<file path="src/rtl/seg7_scan_driver.sv">
// seg7_scan_driver: multiplexed multi-digit 7-segment driver with a
// double-buffered BCD value and optional leading-zero blanking.
// Optional build macro SEG7_ANTIGHOST_EN: blanks dig_en during the first
// output cycle of each digit slot so slow digit drivers cannot ghost.
module seg7_scan_driver #(
    parameter int NUM_DIGITS     = 4,
    parameter int REFRESH_DIV    = 50000,
    parameter bit SEG_ACTIVE_LOW = 1'b1,
    parameter bit DIG_ACTIVE_LOW = 1'b1
) (
    input  logic                    clk,
    input  logic                    rst,
    input  logic [4*NUM_DIGITS-1:0] value_in,
    input  logic                    load,
    input  logic                    blank_lz,
    output logic [6:0]              seg_out,
    output logic [NUM_DIGITS-1:0]   dig_en,
    output logic                    frame_start
);

    localparam int IDX_W = (NUM_DIGITS > 1) ? $clog2(NUM_DIGITS) : 1;
    localparam int CNT_W = $clog2(REFRESH_DIV);

    localparam logic [CNT_W-1:0]      CNT_LAST = CNT_W'(REFRESH_DIV - 1);
    localparam logic [IDX_W-1:0]      IDX_LAST = IDX_W'(NUM_DIGITS - 1);
    localparam logic [6:0]            SEG_OFF  = {7{SEG_ACTIVE_LOW}};
    localparam logic [NUM_DIGITS-1:0] DIG_OFF  = {NUM_DIGITS{DIG_ACTIVE_LOW}};

    logic [CNT_W-1:0]        cnt;
    logic [IDX_W-1:0]        idx;
    logic [4*NUM_DIGITS-1:0] shadow;
    logic [4*NUM_DIGITS-1:0] active;
    logic [NUM_DIGITS-1:0]   lz_mask;
    logic [3:0]              cur_nibble;
    logic [6:0]              raw_pattern;
    logic [NUM_DIGITS-1:0]   dig_sel;
    logic                    wrap;

    // Active-low segment pattern (a..g) for one BCD nibble; non-BCD codes are dark.
    function automatic logic [6:0] decode(input logic [3:0] n);
        case (n)
            4'd0:    decode = 7'b0000001;
            4'd1:    decode = 7'b1001111;
            4'd2:    decode = 7'b0010010;
            4'd3:    decode = 7'b0000110;
            4'd4:    decode = 7'b1001100;
            4'd5:    decode = 7'b0100100;
            4'd6:    decode = 7'b0100000;
            4'd7:    decode = 7'b0001111;
            4'd8:    decode = 7'b0000000;
            4'd9:    decode = 7'b0000100;
            default: decode = 7'b1111111;
        endcase
    endfunction

    assign wrap = (cnt == CNT_LAST) && (idx == IDX_LAST);

    // Prescaler sets the slot width; the digit index steps once per slot and wraps.
    always_ff @(posedge clk) begin
        if (rst) begin
            cnt <= '0;
            idx <= '0;
        end else if (cnt == CNT_LAST) begin
            cnt <= '0;
            idx <= (idx == IDX_LAST) ? '0 : idx + 1'b1;
        end else begin
            cnt <= cnt + 1'b1;
        end
    end

    // Shadow takes every load; active only copies the old shadow at the frame wrap.
    always_ff @(posedge clk) begin
        if (rst) begin
            shadow <= '0;
            active <= '0;
        end else begin
            if (load) begin
                shadow <= value_in;
            end
            if (wrap) begin
                active <= shadow;
            end
        end
    end

    // Mark digits that are zero with only zeros above them; digit 0 always shows.
    always_comb begin
        logic seen;
        seen    = 1'b0;
        lz_mask = '0;
        for (int i = NUM_DIGITS - 1; i >= 1; i--) begin
            if (active[4*i +: 4] != 4'd0) begin
                seen = 1'b1;
            end
            lz_mask[i] = ~seen;
        end
    end

    // Select the current digit's nibble, pattern and one-hot enable.
    always_comb begin
        cur_nibble  = active[{idx, 2'b00} +: 4];
        raw_pattern = (blank_lz && lz_mask[idx]) ? 7'b1111111 : decode(cur_nibble);
        dig_sel     = (NUM_DIGITS'(1) << idx) ^ DIG_OFF;
    end

    // Register the pins one cycle behind the index; frame_start marks digit 0's first cycle.
    always_ff @(posedge clk) begin
        if (rst) begin
            seg_out     <= SEG_OFF;
            dig_en      <= DIG_OFF;
            frame_start <= 1'b0;
        end else begin
            seg_out     <= raw_pattern ^ {7{~SEG_ACTIVE_LOW}};
            frame_start <= (idx == '0) && (cnt == '0);
`ifdef SEG7_ANTIGHOST_EN
            dig_en      <= (cnt == '0) ? DIG_OFF : dig_sel;
`else
            dig_en      <= dig_sel;
`endif
        end
    end

endmodule

</file>
<file path="config.mk">
export PLATFORM = asap7
export DESIGN_NAME = seg7_scan_driver
export DESIGN_NICKNAME = d
export VERILOG_FILES = /design/src/rtl/seg7_scan_driver.sv
export SDC_FILE = /design/constraint.sdc
export NUM_CORES = 1
export LEC_CHECK = 0
export ABC_AREA = 1
export ABC_CLOCK_PERIOD_IN_PS = 170
export BUFFER_PORTS_ARGS = -buffer_cell BUFx2_ASAP7_75t_R
export CAP_MARGIN = 15
export CELL_PAD_IN_SITES_DETAIL_PLACEMENT = 0
export CELL_PAD_IN_SITES_GLOBAL_PLACEMENT = 1
export CORE_MARGIN = 1
export CORE_UTILIZATION = 43
export CORNER = BC
export DETAILED_ROUTE_END_ITERATION = 8
export PLACE_DENSITY_LB_ADDON = 0.1
export SLEW_MARGIN = 0
export SYNTH_ARGS = -nofsm -noshare
export SYNTH_HDL_FRONTEND = slang
export SYNTH_SLANG_ARGS = --single-unit
</file>
<file path="constraint.sdc">
# times in ps, capacitances in fF
create_clock -name clk -period 170 [get_ports clk]
set_input_delay 17 -clock clk [delete_from_list [all_inputs] [get_ports clk]]
set_output_delay 17 -clock clk [all_outputs]
set_load 1 [all_outputs]
</file>
# --- Word level (Yosys, flattened, before mapping) ---
# Memory sizes are Yosys's and may differ from the RTL's. A register that Yosys moved wholly into a read port is not among the register bits.
# Cells that the tools add are included.
word_totals:
  regBits: 55
  romBits: 112
  in_bits: 20
  out_inout_bits: 12
  wordCells: 34
  memories: 1
mem_list:
  columns: ["name", "depth", "word_bits", "rd", "rd_ports_with_merged_regs", "wr", "line_no", "source"]
  rows:
  - ["(no name shown)", 16, 7, 1, 1, 0, "41", "case (n)"]
classes:
  n_addsub: 2
  magnitude_cmp: 1
  eq_ne: 2
  shift: 2
  mux: 6
  n_bitwise: 4
  reduce_logical: 10
ops:
  columns: ["operator", "count"]
  rows:
  - ["16-bit by 1-bit adder with 16-bit output, second input constant", 1]
  - ["16-bit equality test, second input constant", 1]
  - ["16-bit logical NOT", 1]
  - ["16-bit by 5-bit variable part select with 4-bit output", 1]
  - ["4-bit nonzero test", 3]
  - ["1-bit two-way mux", 4]
  - ["4-bit NOT", 1]
  - ["2-bit OR reduction", 2]
  - ["1-bit by 2-bit << shifter with 4-bit output, first input constant", 1]
  - ["1-bit logical AND", 3]
  - ["2-bit by 3-bit < comparator with 1-bit output, second input constant", 1]
  - ["1-bit NOT", 3]
  - ["2-bit by 1-bit adder with 2-bit output, second input constant", 1]
  - ["1-bit binary-select mux with 2-bit select", 1]
  - ["2-bit equality test, second input constant", 1]
  - ["2-bit logical NOT", 1]
  - ["2-bit two-way mux", 1]

# --- Depth between registers and ports, before layout ---
depth:
  depth_word: 9
  ltp_mapped: 10
  ltp_nobuf: 8

# --- Least setup slack after synthesis ---
# Ideal clock, no wire load.
synth_timing:
  kind: "reg2reg"
  startpoint: "register cnt[8]"
  endpoint: "register cnt[10]"
  setup_time_ps: 15.2
  arrival_ps: 169.9
  t_required_ps: 154.8
  path_slack_ps: -15.1
  stages_incl_launch_ff: 10
  n_path_buf: 2
  synth_period_minus_slack_ps: 185.1
  path_cell_list: "DFFHQNx1 > NOR2x2 > INVx4 > NOR2x2 > NAND2x2 > NOR2x2 > AO21x1 > BUFx6f > BUFx12f > AOI21x1"
synth_via:
  elab_chain_len: 2
  elab_cells_between_ends: 3
  cone_classes: "add/sub (1); eq/ne (1); reduce/logical (1)"
synth_rtl:
  columns: ["item", "line_no", "source"]
  rows:
  - ["start, declared", "29", "logic [CNT_W-1:0] cnt;"]
  - ["start signal, assigned", "67", "cnt <= cnt + 1'b1;"]
  - ["parallel branches: the longest is 2 deep, another holds 16-bit by 1-bit adder with 16-bit output", null, null]
# Parallel ways; which one is timed is not known.
# A chain may end at the register's enable or synchronous reset.

# --- Worst setup path in the final report ---
layout_timing:
  startpoint: "register idx[0]"
  endpoint: "register seg_out[5]"
layout_via:
  elab_chain_len: 4
  elab_cells_between_ends: 5
  cone_classes: "shift (1); mux (2); reduce/logical (2)"
layout_rtl:
  columns: ["item", "line_no", "source"]
  rows:
  - ["start, declared", "30", "logic [IDX_W-1:0] idx;"]
  - ["start signal, assigned", "65", "idx <= (idx == IDX_LAST) ? '0 : idx + 1'b1;"]
  - ["1-bit binary-select mux with 2-bit select", "102", "raw_pattern = (blank_lz && lz_mask[idx]) ? 7'b1111111 : decode(cur_nibble);"]
  - ["1-bit two-way mux (not written as such)", "102", null]
  - ["1-bit logical AND", "102", null]
  - ["2-bit OR reduction (no line)", null, null]
  - ["end, declared", "16", "output logic [6:0] seg_out,"]
# Parallel ways exist; a longest one is shown, timed or not. The select of a mux whose other input is x is not followed.

==> metrics.txt <==
Inserted Clock Buffers 9; ant diodes 0; global-route wire length before repair 1.33 mm; Vias/cell 5.34; fin crit share 1.00; Final GP Congestion 0.544; Area Overhead vs Synth 28.6%; clock slew at reported path FFs 16 ps; clock latency on the worst-skew pair 46 ps; Final Hold Fails 0; post-synth top area share 0.368; WL final 768 microns; M2 wire length 339 microns; length of routed M3 wiring 361 microns; post-synthesis sequential area ratio 0.368; Slew @ Worst Pin 65.7 ps; Design Power 1.25 mW; IO Port Bufs 31; pwr dens 19800 nW/um^2; final std cells w/o fill 579; synth warn 1; share of cells above drive strength 1 0.459; register bit total from synthesis 62; worst-path maximum fanout 6; Critical Path RT 207 ps; DRC viols 0; RSZ-0062 raised after global routing true; DIE WIDTH 12.7 microns; kind of critical path flip-flop to flip-flop; Worst Skew 2.55 ps; Netlist cell types 31; placed cell area 57.5 sq um; Fill cells 595; final worst slack -0.649 ps; Period minus WS final 171 ps; Core Rows 39; I/O Pins 32; Avg Cell Area, Syn 0.127 sq um; failing checks setup timing; DIE AREA 161 sq um; most frequent cell after synthesis DFFHQNx1; crit path launch type flip-flop; top cell types by occurrence after synthesis DFFHQNx1, NOR2x1, INVx1; Layout Nets 516; Synth Instances 386; Lkg Pwr 45.7 nW; top cells by area, synth DFFHQNx1, NOR2x1, OAI21x1; antenna viol nets, final 0; status finished with violations; Wirelength per Cell 1.33 microns; HPWL after DPL 591 microns; Max Buffers Root-to-Sink 2; pin count of the biggest net entering global routing 35; Die H 12.7 microns; via count 3091; GR Overflow Total 0; Placed Instances 533; max_cap viols 0; VDD IR-drop max 10.4 mV; Syn Std Cell Area 49.1 sq um; initial drt markers 43; Global Route Usage Sum 0.0632; hold crit path type input pin to flip-flop; vias in the first global route 3050; Final setup viols 3; Crit. End Element flip-flop; CTS Root Cell BUFx4; total clock sinks 62; async set-or-reset flop fraction in the synthesized netlist 0; CTS tree built; Slew HR 0.795; CORE AREA 112 sq um; footprint of the multi-input gates 27.5 sq um; Max Slew Vio Count 0; M4 Wirelength 45 microns; # H-tree levels 3; register area 18.1 sq um; final instance area 63.2 sq um; Synth area leader DFFHQNx1; fmax 5860 MHz; syn_nets 406; Initial Util 0.439; Primary FF master, synth DFFHQNx1; CP arrival 207 ps; Initial DRT Pass Iterations 2
[placed cells by master, fill, tap and decap left out, drive strengths merged]
cell type and n:
AND2 38, AND3 5, AND4 2, AND5 1
AO21 22, AOI21 15, BUF 128, DFFHQN 62
INV 56, NAND2 41, NAND3 3, NOR2 74
NOR3 6, OA21 3, OA211 1, OAI21 29
OR2 1, OR4 8, XNOR2 1, XOR2 5
[per-layer routing]
metal	share of wire	track usage
M6	0	0
M2	0.44	0.142
M4	0.059	0.0236
M7	0	0
M5	0.029	0.0246
M3	0.47	0.120
[path summary, 6_finish.rpt]
check                                   from    endpoint  slack [ps]  cells after the start
worst min register to register     shadow[2]   active[2]          47                      2
worst min-delay path            value_in[14]  shadow[14]           7                      4
worst max-delay path                  idx[0]  seg_out[5]        -0.6                      9
worst max register to register        idx[0]  seg_out[5]        -0.6                      9
[critical path, stage by stage (launching register included)]
cell	delay [ps]
DFFHQNx1	41
BUFx6f	20
BUFx6f	15
NOR2x2	7
INVx2	6
AOI21x1	9
NOR2x1	15
INVx2	12
AOI21x1	20
NAND2x1	13
[cell families (layout without fill, tap and decap cells)]
family / after synthesis / count (layout) / share of synthesized area
buffers and inverters: 69 / 184 / 0.0914
AND/OR/NAND/NOR: 179 / 179 / 0.369
XOR/XNOR: 6 / 6 / 0.0196
flip-flops: 62 / 62 / 0.368
AO/OA/AOI/OAI: 70 / 70 / 0.152
[sequential cells by signal, indices dropped and copies added (netlist names)]
signal / flops
active: 16
cnt: 16
shadow: 16
seg_out: 7
dig_en: 4
idx: 2
frame_start: 1
[report_power, final]
group          switching [mW]  internal, mW  total [mW]  leakage, nW
combinational          0.0407        0.0484      0.0891         33.5
clock                   0.215         0.381       0.595         2.24
sequential            0.00922         0.560       0.570         10.0
total                   0.265         0.989        1.25         45.7
[per-stage QoR]
step                      setup slack, ps  hold slack, ps  setup TNS (ps)   util
after global placement              -4.17            31.5           -24.9  0.513
after global routing                -9.01            3.60           -92.8  0.564
after floorplan                     -9.95            11.7            -201      -
final                              -0.649            6.53           -1.36  0.564
after detailed placement            -5.10            30.8           -29.0  0.513
after CTS                          -0.658            4.46           -1.75  0.553
[layout make-up]
cell class / count / share of cell area
Multi-Input combinational cell: 255 / 0.435
Sequential cell: 62 / 0.287
Timing Repair Buffer: 114 / 0.160
Inverter: 54 / 0.0418
Clock buffer: 14 / 0.0376
Tap cell: 78 / 0.0360
Clock inverter: 2 / 0.00231
[repair_timing]
action | in CTS | in global routing
gates cloned | 0 | 3
hold buffers | 19 | 0
setup buffers | 3 | 5
setup endpoints to repair | 8 | 36
gates resized for setup | 7 | 20
endpoints found under the hold margin | 21 | 0
pin swaps | 7 | 6
(Power assumes the default switching activity.)
